This run uses the ASAP7 PDK with modified .lib files. The gates' delay, capacitance and power values were changed, so the results differ from those of the original ASAP7. The other PDK files (.lef, .gds, wire RC) are unchanged.

## src/rtl/udp_rx_filter.sv

```systemverilog
// Byte-stream Ethernet II / IPv4 / UDP receive filter. Forwards only the UDP payload
// of frames addressed to local_ip (and DST_PORT when non-zero), and counts the rest.
module udp_rx_filter #(
    parameter logic [15:0] DST_PORT  = 16'h0000,
    parameter int unsigned MAX_FRAME = 1518
) (
    input  logic        clk,
    input  logic        rst,
    input  logic [7:0]  eth_din,
    input  logic        eth_din_en,
    input  logic [31:0] local_ip,
    output logic [7:0]  udp_dout,
    output logic        udp_dout_en,
    output logic [15:0] frame_ok_cnt,
    output logic [15:0] frame_drop_cnt
);

    localparam int unsigned CW = 11;

    typedef enum logic [1:0] {IDLE, HDR, PAYLOAD, DISCARD} state_t;

    state_t          state;
    logic [CW-1:0]   cnt;
    logic [15:0]     rem;
    logic [7:0]      len_hi;
    logic [23:0]     ip_hi;
    logic            drop_pend;
    logic            en_q;
    logic            hdr_bad;
    logic            at_limit;

    function automatic logic [15:0] sat_inc(input logic [15:0] v);
        return (v == 16'hFFFF) ? v : v + 16'd1;
    endfunction

    assign at_limit = (cnt == CW'(MAX_FRAME));

    // Per-byte header field check, keyed on the byte index of the current input byte
    always_comb begin
        hdr_bad = 1'b0;
        case (cnt)
            11'd12: hdr_bad = (eth_din != 8'h08);
            11'd13: hdr_bad = (eth_din != 8'h00);
            11'd14: hdr_bad = (eth_din != 8'h45);
            11'd20: hdr_bad = (eth_din[5:0] != 6'd0);
            11'd21: hdr_bad = (eth_din != 8'h00);
            11'd23: hdr_bad = (eth_din != 8'd17);
            11'd33: hdr_bad = ({ip_hi, eth_din} != local_ip);
            11'd36: hdr_bad = (DST_PORT != 16'd0) && (eth_din != DST_PORT[15:8]);
            11'd37: hdr_bad = (DST_PORT != 16'd0) && (eth_din != DST_PORT[7:0]);
            11'd39: hdr_bad = ({len_hi, eth_din} < 16'd8);
            default: hdr_bad = 1'b0;
        endcase
    end

    // en_q resets high so a frame interrupted by reset is skipped until its end
    always_ff @(posedge clk or posedge rst) begin
        if (rst) begin
            state          <= IDLE;
            cnt            <= '0;
            rem            <= '0;
            len_hi         <= '0;
            ip_hi          <= '0;
            drop_pend      <= 1'b0;
            en_q           <= 1'b1;
            udp_dout       <= '0;
            udp_dout_en    <= 1'b0;
            frame_ok_cnt   <= '0;
            frame_drop_cnt <= '0;
        end else begin
            en_q <= eth_din_en;
            if (eth_din_en && state != IDLE && cnt != '1)
                cnt <= cnt + CW'(1);

            case (state)
                IDLE: begin
                    udp_dout_en <= 1'b0;
                    drop_pend   <= 1'b0;
                    cnt         <= '0;
                    if (eth_din_en && !en_q) begin
                        cnt   <= CW'(1);
                        state <= HDR;
                    end
                end
                HDR: begin
                    udp_dout_en <= 1'b0;
                    if (!eth_din_en) begin
                        frame_drop_cnt <= sat_inc(frame_drop_cnt);
                        cnt            <= '0;
                        state          <= IDLE;
                    end else if (at_limit) begin
                        frame_drop_cnt <= sat_inc(frame_drop_cnt);
                        drop_pend      <= 1'b0;
                        state          <= DISCARD;
                    end else if (hdr_bad) begin
                        drop_pend <= 1'b1;
                        state     <= DISCARD;
                    end else begin
                        case (cnt)
                            11'd30: ip_hi[23:16] <= eth_din;
                            11'd31: ip_hi[15:8]  <= eth_din;
                            11'd32: ip_hi[7:0]   <= eth_din;
                            11'd38: len_hi       <= eth_din;
                            11'd39: rem          <= {len_hi, eth_din} - 16'd8;
                            11'd41: begin
                                if (rem == 16'd0) begin
                                    frame_ok_cnt <= sat_inc(frame_ok_cnt);
                                    drop_pend    <= 1'b0;
                                    state        <= DISCARD;
                                end else begin
                                    state <= PAYLOAD;
                                end
                            end
                            default: ;
                        endcase
                    end
                end
                PAYLOAD: begin
                    if (!eth_din_en) begin
                        udp_dout_en    <= 1'b0;
                        frame_drop_cnt <= sat_inc(frame_drop_cnt);
                        cnt            <= '0;
                        state          <= IDLE;
                    end else if (at_limit) begin
                        udp_dout_en    <= 1'b0;
                        frame_drop_cnt <= sat_inc(frame_drop_cnt);
                        drop_pend      <= 1'b0;
                        state          <= DISCARD;
                    end else begin
                        udp_dout    <= eth_din;
                        udp_dout_en <= 1'b1;
                        rem         <= rem - 16'd1;
                        if (rem == 16'd1) begin
                            frame_ok_cnt <= sat_inc(frame_ok_cnt);
                            drop_pend    <= 1'b0;
                            state        <= DISCARD;
                        end
                    end
                end
                DISCARD: begin
                    udp_dout_en <= 1'b0;
                    if (!eth_din_en) begin
                        if (drop_pend)
                            frame_drop_cnt <= sat_inc(frame_drop_cnt);
                        drop_pend <= 1'b0;
                        cnt       <= '0;
                        state     <= IDLE;
                    end
                end
                default: state <= IDLE;
            endcase
        end
    end

endmodule

```

## config.mk

```make
export PLATFORM = asap7
export DESIGN_NAME = udp_rx_filter
export DESIGN_NICKNAME = d
export VERILOG_FILES = /design/src/rtl/udp_rx_filter.sv
export SDC_FILE = /design/constraint.sdc
export NUM_CORES = 1
export LEC_CHECK = 0
export BUFFER_PORTS_ARGS = -buffer_cell BUFx2_ASAP7_75t_R
export CAP_MARGIN = 20
export CELL_PAD_IN_SITES_DETAIL_PLACEMENT = 1
export CELL_PAD_IN_SITES_GLOBAL_PLACEMENT = 2
export CORE_MARGIN = 1
export CORE_UTILIZATION = 43
export CORNER = TC
export CTS_CLUSTER_SIZE = 25
export DETAILED_ROUTE_END_ITERATION = 8
export GPL_ROUTABILITY_DRIVEN = 0
export GPL_TIMING_DRIVEN = 0
export PLACE_DENSITY = 0.95
export SKIP_CTS_REPAIR_TIMING = 1
export SLEW_MARGIN = 10
export SYNTH_ARGS = -nofsm -noshare
export SYNTH_HDL_FRONTEND = slang
export SYNTH_SLANG_ARGS = --single-unit
export TC_NLDM_LIB_FILES = /design/modified/asap7sc7p5t_AO_RVT_TT_nldm_211120.lib /design/modified/asap7sc7p5t_INVBUF_RVT_TT_nldm_220122.lib /design/modified/asap7sc7p5t_OA_RVT_TT_nldm_211120.lib /design/modified/asap7sc7p5t_SIMPLE_RVT_TT_nldm_211120.lib /design/modified/asap7sc7p5t_SEQ_RVT_TT_nldm_220123.lib
```

## constraint.sdc

```tcl
# times in ps, capacitances in fF
create_clock -name clk -period 590 [get_ports clk]
set_input_delay 88.5 -clock clk [delete_from_list [all_inputs] [get_ports clk]]
set_output_delay 88.5 -clock clk [all_outputs]
set_load 0.5 [all_outputs]
```

## asap7_excerpts/config.mk

```make
# Excerpt of asap7/config.mk
# A value set with ?= is a default, which the design's own settings replace.
export DONT_USE_CELLS          = *x1p*_ASAP7* *xp*_ASAP7*
export DONT_USE_CELLS          += SDF* ICG*
export PLACE_DENSITY ?= 0.60
export MIN_ROUTING_LAYER       ?= M2
export MIN_CLK_ROUTING_LAYER   ?= M4
export MAX_ROUTING_LAYER       ?= M7
```

## asap7_excerpts/tech.lef

```lef
# Excerpt of asap7/lef/asap7_tech_1x_201209.lef
LAYER M2
  TYPE ROUTING ;
  DIRECTION HORIZONTAL ;
  WIDTH 0.018 ;
  PITCH 0.045 0.036 ;
END M2
LAYER M3
  TYPE ROUTING ;
  DIRECTION VERTICAL ;
  PITCH 0.036 ;
  WIDTH 0.018 ;
END M3
LAYER M4
  TYPE ROUTING ;
  DIRECTION HORIZONTAL ;
  PITCH 0.048 ;
  WIDTH 0.024 ;
END M4
LAYER M5
  TYPE ROUTING ;
  DIRECTION VERTICAL ;
  PITCH 0.048 ;
  WIDTH 0.024 ;
END M5
LAYER M6
  TYPE ROUTING ;
  DIRECTION HORIZONTAL ;
  PITCH 0.064 ;
  WIDTH 0.032 ;
END M6
LAYER M7
  TYPE ROUTING ;
  DIRECTION VERTICAL ;
  PITCH 0.064 ;
  WIDTH 0.032 ;
  TYPE ROUTING ;
  DIRECTION VERTICAL ;
END M7
# Excerpt of asap7/lef/asap7sc7p5t_28_R_1x_220121a.lef
SITE asap7sc7p5t
  CLASS CORE ;
  SIZE 0.054 BY 0.270 ;
END asap7sc7p5t
```

## asap7_excerpts/setRC.tcl

```tcl
# Excerpt of asap7/setRC.tcl
# Resistance in kohm and capacitance in fF, per um of wire. Final timing uses extracted values instead.
set_layer_rc -layer M2 -resistance 4.62311E-02 -capacitance 1.84542E-01
set_layer_rc -layer M3 -resistance 3.63251E-02 -capacitance 1.53955E-01
set_layer_rc -layer M4 -resistance 2.03083E-02 -capacitance 1.89434E-01
set_layer_rc -layer M5 -resistance 1.93005E-02 -capacitance 1.71593E-01
set_layer_rc -layer M6 -resistance 1.18619E-02 -capacitance 1.76146E-01
set_layer_rc -layer M7 -resistance 1.25311E-02 -capacitance 1.47030E-01
set_wire_rc -signal -resistance 3.23151E-02 -capacitance 1.73323E-01
set_wire_rc -clock -resistance 5.13971E-02 -capacitance 1.44549E-01
```

## asap7_excerpts/modified/cells.lib

```liberty
/* modified .lib: these are not the original PDK's values */
/* Excerpt of the modified library that the flow read. It holds, for a selection of cell families,
   the type with the most total area after synthesis (run 1). It also covers part of the worst setup
   path after layout (run 1). Delay tables are given for some arcs of that path, cut to the rows and
   columns near its slews and loads. Of an arc's conditions, only those that set its delay on the
   path are kept. Further tables are examples, with their first few index points only. Units and
   nominal conditions, the same in each file, are given once. Everything else is left out. */
/* /design/modified/asap7sc7p5t_AO_RVT_TT_nldm_211120.lib (modified) */
library (asap7sc7p5t_AO_RVT_TT_nldm_211120) {
  delay_model : table_lookup;
  capacitive_load_unit (1,ff);
  leakage_power_unit : "1pW";
  time_unit : "1ps";
  voltage_unit : "1V";
  nom_voltage : 0.7;
  lu_table_template (delay_template_7x7_x1) {
    variable_1 : input_net_transition;
    variable_2 : total_output_net_capacitance;
  }
  cell (AO21x1_ASAP7_75t_R) {
    area : 0.08748;
    leakage_power () {
      value : 157.733;
    }
    pin (Y) {
      direction : output;
      function : "(A1 * A2) + (B)";
    }
    pin (A1) {
      direction : input;
      capacitance : 0.578266;
    }
    pin (A2) {
      direction : input;
      capacitance : 0.592821;
    }
    pin (B) {
      direction : input;
      capacitance : 0.593566;
    }
  }
  cell (AOI211x1_ASAP7_75t_R) {
    area : 0.17496;
    pin (Y) {
      direction : output;
      function : "(!A1 * !B * !C) + (!A2 * !B * !C)";
      timing () {
        related_pin : "A1";
        timing_sense : negative_unate;
        timing_type : combinational;
        cell_fall (delay_template_7x7_x1) {
          index_1 ("10, 20");
          index_2 ("1.44, 2.88");
          values ( \
            "21.9522, 31.2434", \
            "24.5601, 33.8922" \
          );
        }
      }
    }
    pin (A1) {
      direction : input;
      capacitance : 0.854206;
    }
    pin (A2) {
      direction : input;
      capacitance : 0.94126;
    }
    pin (B) {
      direction : input;
      capacitance : 0.915899;
    }
    pin (C) {
      direction : input;
      capacitance : 1.00276;
    }
  }
}
/* /design/modified/asap7sc7p5t_INVBUF_RVT_TT_nldm_220122.lib (modified) */
library (asap7sc7p5t_INVBUF_RVT_TT_nldm_211120) {
  lu_table_template (delay_template_7x7_x1) {
    variable_1 : input_net_transition;
    variable_2 : total_output_net_capacitance;
  }
  cell (BUFx2_ASAP7_75t_R) {
    area : 0.0729;
    leakage_power () {
      value : 196.453;
    }
    pin (Y) {
      direction : output;
      function : "A";
      timing () {
        related_pin : "A";
        timing_sense : positive_unate;
        timing_type : combinational;
        cell_rise (delay_template_7x7_x1) {
          index_1 ("5, 10, 20");
          index_2 ("1.44, 2.88");
          values ( \
            "11.4832, 13.7314", \
            "12.6886, 14.8896", \
            "14.8792, 17.0951" \
          );
        }
      }
    }
    pin (A) {
      direction : input;
      capacitance : 0.603735;
    }
  }
  cell (INVx1_ASAP7_75t_R) {
    area : 0.04374;
    leakage_power () {
      value : 76.2266;
    }
    pin (Y) {
      direction : output;
      function : "!A";
      timing () {
        related_pin : "A";
        timing_sense : negative_unate;
        timing_type : combinational;
        cell_rise (delay_template_7x7_x1) {
          index_1 ("5, 10");
          index_2 ("0.72, 1.44, 2.88");
          values ( \
            "6.97622, 9.93966, 15.7313", \
            "8.78635, 11.7321, 17.486" \
          );
        }
      }
    }
    pin (A) {
      direction : input;
      capacitance : 0.588932;
    }
  }
}
/* /design/modified/asap7sc7p5t_OA_RVT_TT_nldm_211120.lib (modified) */
library (asap7sc7p5t_OA_RVT_TT_nldm_211120) {
  lu_table_template (delay_template_7x7_x1) {
    variable_1 : input_net_transition;
    variable_2 : total_output_net_capacitance;
  }
  power_lut_template (power_template_7x7_x1) {
    variable_1 : input_transition_time;
    variable_2 : total_output_net_capacitance;
  }
  cell (OA21x2_ASAP7_75t_R) {
    area : 0.10206;
    leakage_power () {
      value : 250.729;
    }
    pin (Y) {
      direction : output;
      function : "(A1 * B) + (A2 * B)";
      timing () {
        related_pin : "A1";
        timing_sense : positive_unate;
        timing_type : combinational;
        cell_rise (delay_template_7x7_x1) {
          index_1 ("5, 10, 20");
          index_2 ("1.44, 2.88, 5.76");
          values ( \
            "16.6176, 19.523, 24.5659", \
            "17.8158, 20.7193, 25.7559", \
            "20.4237, 23.2831, 28.3286" \
          );
        }
      }
      internal_power () {
        related_pin : "B";
        when : "(!A1 * A2)";
        rise_power (power_template_7x7_x1) {
          index_1 ("5, 10, 20");
          index_2 ("1.44, 2.88");
          values ( \
            "0.152752, 0.160134", \
            "0.149496, 0.156655", \
            "0.145816, 0.14913" \
          );
        }
      }
    }
    pin (A1) {
      direction : input;
      capacitance : 0.515856;
    }
    pin (A2) {
      direction : input;
      capacitance : 0.543949;
    }
    pin (B) {
      direction : input;
      capacitance : 0.532568;
    }
  }
}
/* /design/modified/asap7sc7p5t_SIMPLE_RVT_TT_nldm_211120.lib (modified) */
library (asap7sc7p5t_SIMPLE_RVT_TT_nldm_211120) {
  lu_table_template (delay_template_7x7_x1) {
    variable_1 : input_net_transition;
    variable_2 : total_output_net_capacitance;
  }
  power_lut_template (power_template_7x7_x1) {
    variable_1 : input_transition_time;
    variable_2 : total_output_net_capacitance;
  }
  cell (AND2x2_ASAP7_75t_R) {
    area : 0.08748;
    leakage_power () {
      value : 217.19;
    }
    pin (Y) {
      direction : output;
      function : "(A * B)";
      timing () {
        related_pin : "B";
        timing_sense : positive_unate;
        timing_type : combinational;
        cell_rise (delay_template_7x7_x1) {
          index_1 ("10, 20, 40, 80");
          index_2 ("1.44, 2.88, 5.76");
          values ( \
            "23.9879, 28.098, 35.2464", \
            "27.4627, 31.5425, 38.7121", \
            "33.2716, 37.4512, 44.7033", \
            "40.9548, 45.1799, 52.4875" \
          );
        }
      }
    }
    pin (A) {
      direction : input;
      capacitance : 0.604158;
    }
    pin (B) {
      direction : input;
      capacitance : 0.657902;
    }
  }
  cell (NAND2x1_ASAP7_75t_R) {
    area : 0.08748;
    leakage_power () {
      value : 93.0602;
    }
    pin (Y) {
      direction : output;
      function : "(!A) + (!B)";
      timing () {
        related_pin : "A";
        timing_sense : negative_unate;
        timing_type : combinational;
        cell_rise (delay_template_7x7_x1) {
          index_1 ("5, 10");
          index_2 ("0.72, 1.44");
          values ( \
            "11.311, 14.542", \
            "13.1808, 16.5179" \
          );
        }
      }
    }
    pin (A) {
      direction : input;
      capacitance : 1.15851;
    }
    pin (B) {
      direction : input;
      capacitance : 1.15869;
    }
  }
  cell (NOR2x1_ASAP7_75t_R) {
    area : 0.08748;
    leakage_power () {
      value : 98.4754;
    }
    pin (Y) {
      direction : output;
      function : "(!A * !B)";
      timing () {
        related_pin : "A";
        timing_sense : negative_unate;
        timing_type : combinational;
        cell_rise (delay_template_7x7_x1) {
          index_1 ("5, 10, 20");
          index_2 ("0.72, 1.44, 2.88");
          values ( \
            "10.1608, 13.2324, 19.2834", \
            "11.8069, 14.9027, 20.9853", \
            "14.4205, 17.8654, 23.9805" \
          );
        }
      }
    }
    pin (A) {
      direction : input;
      capacitance : 1.24169;
    }
    pin (B) {
      direction : input;
      capacitance : 1.2613;
    }
  }
  cell (OR2x6_ASAP7_75t_R) {
    area : 0.17496;
    pin (Y) {
      direction : output;
      function : "(A) + (B)";
      timing () {
        related_pin : "B";
        timing_sense : positive_unate;
        timing_type : combinational;
        cell_fall (delay_template_7x7_x1) {
          index_1 ("10, 20, 40");
          index_2 ("5.76, 11.52");
          values ( \
            "21.8679, 25.1916", \
            "23.7814, 27.1133", \
            "27.3862, 30.723" \
          );
        }
      }
    }
    pin (A) {
      direction : input;
      capacitance : 1.26078;
    }
    pin (B) {
      direction : input;
      capacitance : 1.24362;
    }
  }
  cell (OR3x1_ASAP7_75t_R) {
    area : 0.08748;
    leakage_power () {
      value : 77.0535;
    }
    pin (Y) {
      direction : output;
      function : "(A) + (B) + (C)";
    }
    pin (A) {
      direction : input;
      capacitance : 0.733471;
    }
    pin (B) {
      direction : input;
      capacitance : 0.685797;
    }
    pin (C) {
      direction : input;
      capacitance : 0.686152;
    }
  }
  cell (OR4x2_ASAP7_75t_R) {
    area : 0.11664;
    pin (Y) {
      direction : output;
      function : "(A) + (B) + (C) + (D)";
      timing () {
        related_pin : "C";
        timing_sense : positive_unate;
        timing_type : combinational;
        cell_fall (delay_template_7x7_x1) {
          index_1 ("40, 80, 160");
          index_2 ("2.88, 5.76, 11.52");
          values ( \
            "41.1713, 46.5758, 55.3421", \
            "46.3539, 51.8735, 60.7071", \
            "54.1272, 59.8544, 68.9143" \
          );
        }
      }
    }
    pin (A) {
      direction : input;
      capacitance : 0.736872;
    }
    pin (B) {
      direction : input;
      capacitance : 0.683955;
    }
    pin (C) {
      direction : input;
      capacitance : 0.679922;
    }
    pin (D) {
      direction : input;
      capacitance : 0.701515;
    }
  }
  cell (TIEHIx1_ASAP7_75t_R) {
    area : 0.04374;
    leakage_power () {
      value : 0.68393;
    }
    pin (H) {
      direction : output;
      function : "1";
    }
  }
  cell (XNOR2x1_ASAP7_75t_R) {
    area : 0.17496;
    pin (Y) {
      direction : output;
      function : "(A * B) + (!A * !B)";
      timing () {
        related_pin : "B";
        timing_sense : negative_unate;
        timing_type : combinational;
        when : "!A";
        cell_rise (delay_template_7x7_x1) {
          index_1 ("5, 10, 20");
          index_2 ("0.72, 1.44");
          values ( \
            "7.18818, 9.25641", \
            "8.16699, 10.2441", \
            "9.92097, 12.1401" \
          );
        }
      }
    }
    pin (A) {
      direction : input;
      capacitance : 1.74749;
    }
    pin (B) {
      direction : input;
      capacitance : 1.7438;
    }
  }
  cell (XNOR2x2_ASAP7_75t_R) {
    area : 0.16038;
    leakage_power () {
      value : 191.595;
    }
    pin (Y) {
      direction : output;
      function : "(A * B) + (!A * !B)";
      internal_power () {
        related_pin : "B";
        when : "!A";
        rise_power (power_template_7x7_x1) {
          index_1 ("5, 10");
          index_2 ("1.44, 2.88, 5.76");
          values ( \
            "0.435825, 0.442801, 0.449656", \
            "0.432301, 0.438988, 0.445592" \
          );
        }
      }
    }
    pin (A) {
      direction : input;
      capacitance : 1.11855;
    }
    pin (B) {
      direction : input;
      capacitance : 1.0814;
    }
  }
}
/* /design/modified/asap7sc7p5t_SEQ_RVT_TT_nldm_220123.lib (modified) */
library (asap7sc7p5t_SEQ_RVT_TT_nldm_220123) {
  lu_table_template (delay_template_7x7) {
    variable_1 : input_net_transition;
    variable_2 : total_output_net_capacitance;
  }
  power_lut_template (passive_power_template_7x1) {
    variable_1 : input_transition_time;
  }
  cell (DFFASRHQNx1_ASAP7_75t_R) {
    area : 0.37908;
    leakage_power () {
      value : 354.923;
    }
    pin (QN) {
      direction : output;
      function : "IQN";
      timing () {
        related_pin : "CLK";
        timing_sense : non_unate;
        timing_type : rising_edge;
        cell_rise (delay_template_7x7) {
          index_1 ("5, 10, 20");
          index_2 ("2.88, 5.76");
          values ( \
            "65.6516, 79.8998", \
            "67.3977, 81.6468", \
            "70.7948, 85.039" \
          );
        }
      }
    }
    pin (CLK) {
      direction : input;
      capacitance : 0.393464;
      internal_power () {
        when : "(!D * !RESETN * !SETN * !QN)";
        rise_power (passive_power_template_7x1) {
          index_1 ("5, 10");
          values ( \
            "0.250993, 0.248262" \
          );
        }
      }
    }
    pin (D) {
      direction : input;
      capacitance : 0.477427;
    }
    pin (RESETN) {
      direction : input;
      capacitance : 0.628821;
    }
    pin (SETN) {
      direction : input;
      capacitance : 0.917532;
    }
    ff (IQN,IQNN) {
      clear : "!SETN";
      clocked_on : "CLK";
      next_state : "!D";
      preset : "!RESETN";
    }
  }
}
```

(results with the modified .lib)
# Word level (Yosys, flattened, before mapping)
# Index checks and enable logic that the tools add are counted.
op_classes:
  add_sub_neg: 5
  order_cmp: 1
  eq_ne: 44
  n_mux: 52
  bitwise_logic: 2
  n_reduce_logical: 25
op_table:
  columns: ["operator", "count"]
  rows:
  - ["two-way mux 16 bit", 20]
  - ["one-hot mux 16 bit (2 select lines)", 3]
  - ["equality test 11 x 5 -> 1 bit, second input constant", 5]
  - ["equality test 11 x 6 -> 1 bit, second input constant", 5]
  - ["equality test 11 x 4 -> 1 bit, second input constant", 3]
  - ["adder 16 x 1 -> 16 bit, second input constant", 2]
  - ["equality test 16 bit, second input constant", 2]
  - ["inequality test 32 bit", 1]
  - ["two-way mux 11 bit", 2]
  - ["inequality test 2 bit, second input constant", 11]
  - ["one-hot mux 11 bit (2 select lines)", 1]
  - ["AND reduction 5 bit", 4]
  - ["two-way mux 2 bit", 9]
  - ["equality test 16 x 1 -> 1 bit, second input constant", 1]
  - ["logical NOT 16 bit", 1]
  - ["< comparator 16 x 4 -> 1 bit, second input constant", 1]
  - ["subtractor 16 x 1 -> 16 bit, second input constant", 1]
  - ["subtractor 16 x 4 -> 16 bit, second input constant", 1]
  - ["two-way mux 1 bit", 13]
  - ["inequality test 4 bit, second input constant", 3]
  - ["adder 11 x 1 -> 11 bit, second input constant", 1]
  - ["equality test 11 bit, second input constant", 1]
  - ["inequality test 11 bit, second input constant", 1]
  - ["AND reduction 9 bit", 1]
  - ["26 further kinds", 36]
totals:
  ff_bits: 104
  inputBits: 43
  output_inout_bits: 41
  wordCells: 142

# Logic depth before layout (Yosys ltp)
# Gate-level depths: netlist (run 1).
logic_depth:
  ltp_word: 8
  mapped_depth: 12

# Least setup slack after synthesis (run 1)
# OpenSTA, ideal clock, no wires.
synth_timing:
  kind: "input-to-reg"
  startpoint: "input port eth_din[4]"
  endpoint: "register state[0]"
  setup_time_ps: 28.9
  arrival_time_ps: 353.1
  required_time_ps: 561.1
  slack_ps: 208.0
  stages: 11
  n_path_buf: 3
  path_cell_list: "BUFx6f > NOR2x1 > AND5x1 > AND5x2 > AO21x1 > AO21x2 > BUFx6f > NOR3x2 > BUFx6f > AO21x1 > AOI22x1"
synth_via:
  elab_chain_cells: 6
  word_cells_on_any_way: 14
  classes_between: "order compare: 1; eq/ne: 5; mux: 5; reduce/logical: 3"
synth_rtl:
  columns: ["element", "line", "text"]
  rows:
  - ["start: declaration", "9", "input logic [7:0] eth_din,"]
  - ["< comparator 16 x 4 -> 1 bit (tied with other cells)", "51", "11'd39: hdr_bad = ({len_hi, eth_din} < 16'd8);"]
  - ["one-hot mux 1 bit (7 select lines) *", "41", "case (cnt)"]
  - ["two-way mux 2 bit", "95", "end else if (hdr_bad) begin"]
  - ["two-way mux 2 bit", "91", "end else if (at_limit) begin"]
  - ["two-way mux 2 bit", "87", "if (!eth_din_en) begin"]
  - ["one-hot mux 2 bit (4 select lines)", "75", "case (state)"]
  - ["end signal: assignment", "90", "state <= IDLE;"]
  - ["end signal: assignment", "94", "state <= DISCARD;"]
  - ["end signal: assignment", "97", "state <= DISCARD;"]
  - ["end: declaration", "22", "state_t state;"]
# Every way passes the cells marked *; elsewhere a longest branch is shown, timed or not.
# A chain may end at the register's enable or synchronous reset.

# Worst setup path in the final report (run 1)
layout_timing:
  startpoint: "register rem[3]"
  endpoint: "register frame_ok_cnt[9]"
layout_via:
  elab_chain_cells: 3
  word_cells_on_any_way: 5
  classes_between: "eq/ne: 3; reduce/logical: 2"
layout_rtl:
  columns: ["element", "line", "text"]
  rows:
  - ["start: declaration", "24", "logic [15:0] rem;"]
  - ["start signal: assignment", "104", "11'd39: rem <= {len_hi, eth_din} - 16'd8;"]
  - ["start signal: assignment", "132", "rem <= rem - 16'd1;"]
  - ["equality test 16 x 1 -> 1 bit / logical NOT 16 bit (equally long branches)", "133, 106", null]
  - ["inequality test 2 bit (no source line)", null, null]
  - ["AND reduction 9 bit (no source line) *", null, null]
  - ["end signal: assignment", "107", "frame_ok_cnt <= sat_inc(frame_ok_cnt);"]
  - ["end signal: assignment", "134", "frame_ok_cnt <= sat_inc(frame_ok_cnt);"]
  - ["end: declaration", "14", "output logic [15:0] frame_ok_cnt,"]
# Marks and branches as above.

# Cells and area after synthesis (run 1), for the excerpt's cell types
synth_cells_by_type:
  columns: ["cell_type", "count", "area_um2"]
  rows:
  - ["DFFASRHQNx1", 104, 39.424]
  - ["XNOR2x2", 53, 8.500]
  - ["OA21x2", 47, 4.797]
  - ["INVx1", 81, 3.543]
  - ["AO21x1", 38, 3.324]
  - ["OR3x1", 37, 3.237]
  - ["NAND2x1", 31, 2.712]
  - ["AND2x2", 30, 2.624]
  - ["NOR2x1", 18, 1.575]
  - ["BUFx2", 18, 1.312]
  - ["AOI211x1", 2, 0.350]
  - ["XNOR2x1", 2, 0.350]
  - ["OR2x6", 1, 0.175]
  - ["OR4x2", 1, 0.117]
  - ["TIEHIx1", 1, 0.044]
  - ["other types (30)", 187, 22.103]
  - ["all cells", 651, 94.187]

# Cell delays on the worst setup path of the routed design (run 1)
# With extracted wires. A load is pins plus wire; the timer also models wire resistance, so a delay can differ from the table's value at that load.
layout_launch:
  kind: "reg-to-reg"
  launch_clk_at_ps: 43.8
layout_arcs:
  columns: ["cell_type", "arc", "edges", "input_wire_delay_ps", "in_slew_ps", "fanout", "output_load_fF", "cell_delay_ps"]
  rows:
  - ["DFFASRHQNx1", "CLK -> QN", "rise -> rise", 0.0, 19.4, 5, 5.22, 81.7]
  - ["AND5x2", "D -> Y", "rise -> rise", 0.8, 61.8, 6, 5.35, 66.0]
  - ["AND2x2", "B -> Y", "rise -> rise", 1.2, 40.1, 5, 3.78, 39.5]
  - ["AND2x2", "B -> Y", "rise -> rise", 0.6, 26.1, 2, 2.33, 31.6]
  - ["AOI211x1", "A1 -> Y", "rise -> fall", 0.6, 18.5, 3, 2.65, 31.9]
  - ["OR4x2", "C -> Y", "fall -> fall", 0.3, 50.0, 7, 6.95, 48.9]
  - ["OR2x6", "B -> Y", "fall -> fall", 1.7, 29.1, 6, 6.46, 25.5]
  - ["OR5x1", "E -> Y", "fall -> fall", 0.8, 12.3, 1, 1.86, 39.0]
  - ["XNOR2x1", "B -> Y", "fall -> rise", 0.1, 18.7, 1, 0.63, 9.4]
layout_path_end:
  arrival_time_ps: 423.7
  required_time_ps: 616.5
  slack_ps: 192.9

(results with the modified .lib)
==> results of run 1 <==
-- routing by layer --
| metal | global-route usage (%) | wire length [µm] |
|---|---|---|
| M7 | 0 | 0 |
| M6 | 0 | 0 |
| M5 | 2.35 | 65 |
| M4 | 1.81 | 105 |
| M3 | 19.8 | 1120 |
| M2 | 19.8 | 772 |
-- worst paths after layout --
kind,start,end,depth (start not counted),slack [ps]
min reg2reg,frame_drop_cnt[15]$_DFFE_PP0P_,frame_drop_cnt[15]$_DFFE_PP0P_,1,56
max reg2reg,rem[3]$_DFFE_PP0P_,frame_ok_cnt[9]$_DFFE_PP0P_,8,193
max,rem[3]$_DFFE_PP0P_,frame_ok_cnt[9]$_DFFE_PP0P_,8,193
min,eth_din_en,en_q$_DFF_PP1_,1,42
max in group asynchronous,rst,ip_hi[15]$_DFFE_PP0P_,4,453
min in group asynchronous,rst,frame_drop_cnt[7]$_DFFE_PP0P_,2,48
-- synthesized netlist by cell type (3+ instances only) --
master	instances
BUFx4f	5
NAND2x1	31
XOR2x2	14
AND3x1	30
OR4x1	20
OA21x2	47
OR5x1	10
AOI22x1	4
OR2x2	7
OR3x1	37
AND4x1	10
BUFx6f	4
INVx1	81
AND5x2	3
DFFASRHQNx1	104
AO21x1	38
AND5x1	4
NOR2x1	18
BUFx3	6
AND4x2	4
AND2x2	30
BUFx2	18
AO32x1	4
XNOR2x2	53
NAND3x1	3
OAI21x1	15
OAI22x1	3
AOI21x1	21
OA211x2	6
-- power breakdown --
part | internal (µW) | switching, µW
combinational | 123 | 161
sequential | 218 | 49.8
clock | 31.4 | 65.9
total | 372 | 277
-- metrics by stage --
stage | hold WS [ps] | cells | utilization [%] | area, µm²
2_1_floorplan | 53.5 | 754 | - | 98.7
4_1_cts | 40.2 | 959 | 51.1 | 110
5_1_grt | 38.5 | 959 | 51.1 | 110
3_3_place_gp | 55.7 | 941 | 50.1 | 108
3_5_place_dp | 57.0 | 943 | 50.4 | 108
6_report | 42.1 | 959 | 51.1 | 110
-- area by class of cell --
cell class	instances	share of cell area (%)
clock buffers	10	0.943
plain buffers	33	2.74
inverters	82	3.31
flip-flops and latches	104	35.9
repair buffers	81	5.83
well taps	108	2.87
tie cells	104	4.14
clock inverters	6	0.438
multi-input cells	431	43.8
-- sequential cells by signal, summed over array words and instances (netlist names), 2 cells and up --
name,count
udp_dout,8
len_hi,8
state,2
cnt,11
frame_ok_cnt,16
rem,16
frame_drop_cnt,16
ip_hi,24
-- cell families after synthesis --
| kind of cell | after synthesis |
|---|---|
| buf+inv | 115 |
| other cells | 1 |
| flops | 104 |
| xor+xnor | 69 |
| compound gates | 145 |
| simple gates | 217 |
-- worst max-delay path, cell delays in order, from the launching register on --
cell         delay, ps
DFFASRHQNx1         82
AND5x2              66
AND2x2              40
AND2x2              32
AOI211x1            32
OR4x2               49
OR2x6               25
OR5x1               39
XNOR2x1              9
==> impl_metrics.yaml, run 1 <==
routing:
  wirelength_um: 2060
  antenna_left: 0
  vias: 6640
  drtIter0Drc: 147
  drc: 0
  viasPerCell: 6.92
  detail_route.first_pass.iterations: 4
  wl_per_cell_um: 2.15
critical_path:
  endpoint_kind: "register"
  worstSetupStartpointType: "register"
  crit_arrival_ps: 424
  cp_max_fo: 7
  cp_data_required_time_ps: 617
  worstSetupPathType: "register to register"
layout:
  insertedDiodeCount: 0
  final-seq-area_um2: 39.4
  drive_gt1_share_pct: 36.1
  final_cell_mix: "DFFASRHQNx1, TIEHIx1, BUFx2, INVx1, XNOR2x2"
  fillerInstances: 1488
  area_growth_pct: 16.6
  multi_input_area_um2: 48.1
  nets: 889
timing:
  max_freq_mhz: 2520
  fin_crit_sh_pct: 67.3
  finalSetupViolations: 0
  finalHoldViolCount: 0
  rsz0062_at_grt: "false"
  skew_ps: 4.12
  fin_crit_ps: 397
  worst_pin_slew_ps: 97.4
  fin_tns_setup_ps: 0
  fin_ws_ps: 193
  maxSlewViolCount: 0
  slew_headroom_pct: 69.6
logic_synthesis:
  ys_ff_latch: 104
  yosys.area_share.adder_pct: 0
  synth_cell_types: 45
  synth_comb_area_leader: "simple AND/OR/NAND/NOR gates"
  synth_xor_area_share_pct: 11.8
  synthArstFlopShare_pct: 100
  synth_top_area_cell: "DFFASRHQNx1"
  yosysSeqAreaShare_pct: 41.9
  avgSynthCellArea_um2: 0.145
  yosysTopAreaCellShare_pct: 41.9
  synth-compound-area-share_pct: 16.5
  ys_top_cells_by_area: "DFFASRHQNx1, XNOR2x2, OA21x2"
  netlist_area_um2: 94.2
  yosys.area_share.simple_pct: 22.8
  synth_ff_type: "DFFASRHQNx1"
  netlist_instances: 651
  yosysWarnings: 1
job:
  drv_cap: 0
power_and_ir_drop:
  leakagePower_uw: 0.101
  power_density_nw_per_um2: 5910
  peakVddDrop_mv: 1.67
  power_uw: 649
cts:
  cts.clk_slew.worst_paths_ps: 19
  cts_tree: "built"
  cts_root_buf: "BUFx4"
  cts_sinks: 104
  clock_latency_ps: 45
  cts_buffers: 9
  clockBufferDepth: 2
  htreeDepth: 3
placement:
  post-place-ws_ps: 185
  dp_hpwl_um: 1590
  port_buffers: 79
global_route:
  grt_usage_pct: 9.04
  grt_max_degree: 45
  grt_pass1_wl_um: 3320
  first_global_vias: 6645
  grt_overflow: 0
die:
  initial_core_util_pct: 43.8
  fp.dieH_um: 16.8
  ioPinCount: 84
  core-area_um2: 215
  die-area_um2: 282
  die_x_um: 16.8
  rows: 54
min_path:
  hold_path.class: "primary input to register"
outcome:
  run_status: "complete, no violations"
Note: power is estimated with default switching activity, not from simulation.
==> run 2, diff against run 1 <==
--- a/config.mk
+++ b/config.mk
@@ -5,18 +5,19 @@
 export SDC_FILE = /design/constraint.sdc
 export NUM_CORES = 1
 export LEC_CHECK = 0
+export ABC_AREA = 1
 export BUFFER_PORTS_ARGS = -buffer_cell BUFx2_ASAP7_75t_R
 export CAP_MARGIN = 20
 export CELL_PAD_IN_SITES_DETAIL_PLACEMENT = 1
 export CELL_PAD_IN_SITES_GLOBAL_PLACEMENT = 2
 export CORE_MARGIN = 1
-export CORE_UTILIZATION = 43
+export CORE_UTILIZATION = 36
 export CORNER = TC
 export CTS_CLUSTER_SIZE = 25
 export DETAILED_ROUTE_END_ITERATION = 8
 export GPL_ROUTABILITY_DRIVEN = 0
 export GPL_TIMING_DRIVEN = 0
-export PLACE_DENSITY = 0.95
+export PLACE_DENSITY = 0.9
 export SKIP_CTS_REPAIR_TIMING = 1
 export SLEW_MARGIN = 10
 export SYNTH_ARGS = -nofsm -noshare
==> constraint.sdc (replaced) <==
# times in ps, capacitances in fF
create_clock -name clk -period 320 [get_ports clk]
set_input_delay 48 -clock clk [delete_from_list [all_inputs] [get_ports clk]]
set_output_delay 48 -clock clk [all_outputs]
set_load 0.5 [all_outputs]
(results with the modified .lib)
==> impl_metrics.yaml, run 2 <==
timing:
  finalSetupViolations: 75
  fin_ws_ps: -16.9
  finalHoldViolCount: 0
  rsz0062_at_grt: "true"
  max_freq_mhz: 2970
  fin_crit_ps: 337
  skew_ps: 3.76
  fin_crit_sh_pct: 105
  slew_headroom_pct: 60.8
  maxSlewViolCount: 0
  hold_slack_ps: 9.09
  worst_pin_slew_ps: 125
critical_path:
  crit-reg2reg-launch: "cnt[1]$_DFFE_PP0P_"
  cp_data_required_time_ps: 348
  worstSetupStartpointType: "register"
  endpoint_kind: "register"
  worstSetupPathType: "register to register"
  r2r_cells: 15
  rrSetupSlack_ps: -17
  cp_max_fo: 6
  r2r-end: "rem[13]$_DFFE_PP0P_"
  crit_arrival_ps: 365
die:
  ioPinCount: 84
  die-area_um2: 364
  core-area_um2: 285
  initial_core_util_pct: 36.8
  fp.dieH_um: 19.1
  rows: 62
  die_x_um: 19.1
logic_synthesis:
  synth_comb_area_leader: "compound AO/OA/AOI/OAI gates"
  synth-compound-area-share_pct: 23.5
  netlist_instances: 794
  synth_cell_types: 33
  synth_ff_type: "DFFASRHQNx1"
  netlist_area_um2: 105
  synth_top_area_cell: "DFFASRHQNx1"
  ys_top_cells_by_area: "DFFASRHQNx1, OAI21x1, XOR2x2"
  yosysSeqAreaShare_pct: 37.6
  yosys.area_share.simple_pct: 18.2
  synthTopCellsByCount: "OAI21x1, INVx1, DFFASRHQNx1"
  ys_ff_latch: 104
  yosys.area_share.adder_pct: 0
  avgSynthCellArea_um2: 0.132
  yosysTopAreaCellShare_pct: 37.6
  synthArstFlopShare_pct: 100
  yosysMostFrequentCell: "OAI21x1"
  synth_xor_area_share_pct: 11.2
  yosysWarnings: 1
power_and_ir_drop:
  internal-power_uw: 825
  power_density_nw_per_um2: 11500
  p_switching_uw: 695
  peakVddDrop_mv: 3.47
  power_uw: 1520
  switching_share_pct: 45.7
  combPwrFrac_pct: 59.9
  power_frac_seq_pct: 27.1
  leakagePower_uw: 0.145
  clkPwrFrac_pct: 13.0
routing:
  viasPerCell: 6.57
  wirelength_um: 2420
  drtIter0Drc: 129
  drc: 0
  antenna_left: 0
  detail_route.first_pass.iterations: 4
  vias: 7916
  wl_per_cell_um: 2.01
layout:
  area_growth_pct: 26.3
  nets: 1118
  largest_reg_flops: 24
  final_common_cell: "OAI21x1"
  multi_input_area_um2: 56.6
  drive_gt1_share_pct: 33.6
  final_cell_mix: "OAI21x1, INVx1, DFFASRHQNx1, TIEHIx1, BUFx2"
  fillerInstances: 1900
  insertedDiodeCount: 0
  final-seq-area_um2: 39.4
  largest_register: "ip_hi"
  finalInstanceArea_um2: 132
cts:
  clockBufferDepth: 2
  cts_tree: "built"
  cts.clk_slew.worst_paths_ps: 20
  cts_sinks: 104
  cts_buffers: 9
  cts_root_buf: "BUFx4"
  clock_latency_ps: 45
  htreeDepth: 3
job:
  drv_cap: 0
min_path:
  min_from: "eth_din_en"
  min_to: "en_q$_DFF_PP1_"
  whs_path_depth: 2
  hold_path.class: "primary input to register"
placement:
  dp_hpwl_um: 1780
  port_buffers: 79
  placed_area_um2: 120
global_route:
  grt_overflow: 0
  grt_pass1_wl_um: 3650
  first_global_vias: 7142
  grt_usage_pct: 7.84
  grt_max_degree: 43
outcome:
  run_status: "finished with violations"
  violations: "setup timing"
==> run 2: stage by stage <==
stage               util, %  setup TNS (ps)  setup WS (ps)  cells
floorplan                 -            -636          -22.2    897
global placement       42.0           -2585          -49.5   1100
detailed placement     42.3           -2640          -48.5   1102
CTS                    43.0           -2777          -51.8   1118
global route           46.5           -1484          -24.9   1204
finish                 46.5            -746          -16.9   1204
==> run 2: how the worst max path moves through the flow <==
stage	from	to	slack [ps]
2_1_floorplan	cnt[6]$_DFFE_PP0P_	ip_hi[8]$_DFFE_PP0P_	-22
3_3_place_gp	cnt[6]$_DFFE_PP0P_	rem[0]$_DFFE_PP0P_	-50
3_5_place_dp	cnt[6]$_DFFE_PP0P_	rem[0]$_DFFE_PP0P_	-48
4_1_cts	cnt[6]$_DFFE_PP0P_	rem[2]$_DFFE_PP0P_	-52
5_1_grt	cnt[1]$_DFFE_PP0P_	rem[13]$_DFFE_PP0P_	-25
6_report	cnt[1]$_DFFE_PP0P_	rem[13]$_DFFE_PP0P_	-17
==> run 2: kinds of logic (layout without fill, tap and decap cells) <==
| family | Yosys count | count (layout) |
|---|---|---|
| AND/OR/NAND/NOR | 207 | 207 |
| other | 1 | 104 |
| AO/OA/AOI/OAI | 220 | 220 |
| flip-flops | 104 | 104 |
| buffers and inverters | 189 | 372 |
| XOR/XNOR | 73 | 73 |
==> run 2: critical path, stage by stage, from the launching register on <==
cell and delay [ps]:
DFFASRHQNx1 76, NAND2x1 22, OR3x1 30, OR2x2 26
OAI21x1 13, NOR2x1 18, OAI21x1 8, OAI21x1 9
INVx2 13, BUFx6f 13, NOR2x2 8, OR3x2 34
INVx5 13, BUFx6f 14, OAI21x1 9, OAI21x1 7
==> run 2: power groups by stage <==
| stage | Combinational [µW] | Clock [µW] | Sequential, µW |
|---|---|---|---|
| after floorplan | 594 | 0 | 418 |
| after global placement | 722 | 0 | 425 |
| after detailed placement | 731 | 0 | 426 |
| after CTS | 733 | 202 | 418 |
| after global routing | 962 | 213 | 417 |
| final | 912 | 197 | 412 |
==> run 2: per-layer routing <==
| layer | track usage [%] | wire length [µm] | up-vias | share of wire (%) |
|---|---|---|---|---|
| M1 | - | - | 3034 | - |
| M4 | 1.75 | 159 | 45 | 6.6 |
| M5 | 1.75 | 52 | 0 | 2.1 |
| M3 | 15.8 | 1230 | 348 | 51 |
| M6 | 0 | 0 | 0 | 0 |
| M7 | 0 | 0 | - | 0 |
| M2 | 18.9 | 976 | 4489 | 40 |
==> run 2: area by class of cell <==
type | count | share of cell area, %
clock buffers | 10 | 0.782
repair buffers | 168 | 11.4
tie cells | 104 | 3.43
multi-input cells | 500 | 42.7
clock inverters | 6 | 0.804
well taps | 124 | 2.73
plain buffers | 37 | 3.14
inverters | 151 | 5.20
flip-flops and latches | 104 | 29.8
==> run 3, diff against run 2 <==
--- a/config.mk
+++ b/config.mk
@@ -9,15 +9,17 @@
 export BUFFER_PORTS_ARGS = -buffer_cell BUFx2_ASAP7_75t_R
 export CAP_MARGIN = 20
 export CELL_PAD_IN_SITES_DETAIL_PLACEMENT = 1
-export CELL_PAD_IN_SITES_GLOBAL_PLACEMENT = 2
+export CELL_PAD_IN_SITES_GLOBAL_PLACEMENT = 1
 export CORE_MARGIN = 1
-export CORE_UTILIZATION = 36
+export CORE_UTILIZATION = 43
 export CORNER = TC
+export CTS_BUF_LIST = BUFx4_ASAP7_75t_R BUFx8_ASAP7_75t_R BUFx16f_ASAP7_75t_R
 export CTS_CLUSTER_SIZE = 25
 export DETAILED_ROUTE_END_ITERATION = 8
 export GPL_ROUTABILITY_DRIVEN = 0
 export GPL_TIMING_DRIVEN = 0
-export PLACE_DENSITY = 0.9
+export PLACE_DENSITY = 0.89
+export RECOVER_POWER = 50
 export SKIP_CTS_REPAIR_TIMING = 1
 export SLEW_MARGIN = 10
 export SYNTH_ARGS = -nofsm -noshare
(results with the modified .lib)
==> impl_metrics.yaml, run 3 (synthesis results as in run 2) <==
placement:
  port_buffers: 79
  placed_area_um2: 120
  place_inst: 1092
  dp_hpwl_um: 1780
timing:
  finalSetupViolations: 71
  fin_crit_ps: 343
  rsz0062_at_grt: "true"
  finalHoldViolCount: 0
  fin_ws_ps: -22.9
  slew_headroom_pct: 45.1
  maxSlewViolCount: 0
  hold_slack_ps: 7.70
  skew_ps: 4.56
  worst_pin_slew_ps: 176
  fin_crit_sh_pct: 107
  max_freq_mhz: 2920
power_and_ir_drop:
  p_switching_uw: 680
  power_frac_seq_pct: 28.1
  peakVddDrop_mv: 4.58
  power_density_nw_per_um2: 11400
  leakagePower_uw: 0.137
  switching_share_pct: 46.2
  internal-power_uw: 791
  clkPwrFrac_pct: 12.7
  power_uw: 1470
  combPwrFrac_pct: 59.2
cts:
  htreeDepth: 3
  cts_root_buf: "BUFx4"
  clock_latency_ps: 46
  cts_sinks: 104
  cts_buffers: 9
  cts.clk_slew.worst_paths_ps: 22
  cts_tree: "built"
  clockBufferDepth: 2
die:
  rows: 57
  fp.dieH_um: 17.6
  core-area_um2: 239
  die-area_um2: 310
  die_x_um: 17.6
  ioPinCount: 84
  initial_core_util_pct: 43.8
routing:
  drc: 0
  detail_route.first_pass.iterations: 4
  wl_per_cell_um: 2.10
  viasPerCell: 6.79
  antenna_left: 0
  drtIter0Drc: 125
  wirelength_um: 2460
  vias: 7969
layout:
  stdcell_count: 1174
  largest_reg_flops: 24
  fillerInstances: 1703
  finalInstanceArea_um2: 129
  nets: 1098
  final_common_cell: "OAI21x1"
  largest_register: "ip_hi"
  drive_gt1_share_pct: 31.8
  final_cell_mix: "OAI21x1, INVx1, DFFASRHQNx1, TIEHIx1, BUFx2"
  insertedDiodeCount: 0
  area_growth_pct: 22.8
min_path:
  whs_path_depth: 2
  hold_path.class: "primary input to register"
critical_path:
  r2r_cells: 12
  worstSetupStartpointType: "register"
  crit_arrival_ps: 372
  endpoint_kind: "register"
  worstSetupPathType: "register to register"
  cp_max_fo: 6
  cp_data_required_time_ps: 349
outcome:
  run_status: "finished with violations"
  violations: "setup timing"
global_route:
  grt_max_degree: 43
  grt_pass1_wl_um: 3670
  first_global_vias: 7410
  grt_usage_pct: 9.16
  grt_overflow: 0
job:
  drv_cap: 0
-- run 3: changes by cell type in the layout (fill, tap and decap cells not counted), moves of 3 or more --
cell    change
BUFx6f      -6
BUFx3      -13
INVx1       +3
AND2x2      +4
AND2x4      -4
-- run 3: path summary, 6_finish.rpt --
check | end | slack [ps] | from
setup / recovery | frame_drop_cnt[0]$_DFFE_PP0P_ | -23 | cnt[2]$_DFFE_PP0P_
hold / removal | en_q$_DFF_PP1_ | 8 | eth_din_en
setup reg to reg | frame_drop_cnt[0]$_DFFE_PP0P_ | -23 | cnt[2]$_DFFE_PP0P_
hold reg to reg | frame_drop_cnt[6]$_DFFE_PP0P_ | 58 | frame_drop_cnt[6]$_DFFE_PP0P_
max in group asynchronous | en_q$_DFF_PP1_ | 75 | rst
min in group asynchronous | frame_drop_cnt[15]$_DFFE_PP0P_ | 36 | rst
-- run 3: layer usage --
layer / wire length [µm] / up-vias / GRT usage, %
M1: - / 2994 / -
M2: 874 / 4547 / 20.8
M3: 1340 / 382 / 19.9
M4: 200 / 46 / 1.90
M5: 46 / 0 / 1.81
M6: 0 / 0 / 0
M7: 0 / - / 0
-- run 3: power by group through the flow --
stage,clock network (µW),logic (µW),registers [µW]
floorplan,0,594,418
global placement,0,716,424
detailed placement,0,731,427
CTS,190,733,419
global route,200,915,418
finish,188,871,413
-- run 3: layout make-up --
type                    count  area (µm²)  share of cell area (%)
multi-input cells         500        56.2                    43.6
clock buffers              10        1.09                   0.849
tie cells                 104        4.55                    3.53
plain buffers              37        4.17                    3.24
flip-flops and latches    104        39.4                    30.6
repair buffers            148        12.5                    9.67
well taps                 114        3.32                    2.58
inverters                 151        6.90                    5.35
clock inverters             6       0.700                   0.543
-- run 3: stage by stage --
step	TNS [ps]	worst slack (ps)	utilization, %
global placement	-2331	-47.2	49.9
detailed placement	-2718	-51.2	50.2
finish	-946	-22.9	53.8
CTS	-3022	-55.7	50.9
global route	-1648	-30.9	53.8
floorplan	-636	-22.2	-
-- run 3: worst max-delay path, cell delays in order, from the launching register on --
cell	delay (ps)
DFFASRHQNx1	59
BUFx5	20
OR2x2	20
OR3x2	30
BUFx6f	13
OR5x1	37
INVx3	16
NOR2x2	15
AO21x2	43
BUFx6f	17
NOR2x2	16
BUFx6f	16
XOR2x2	15
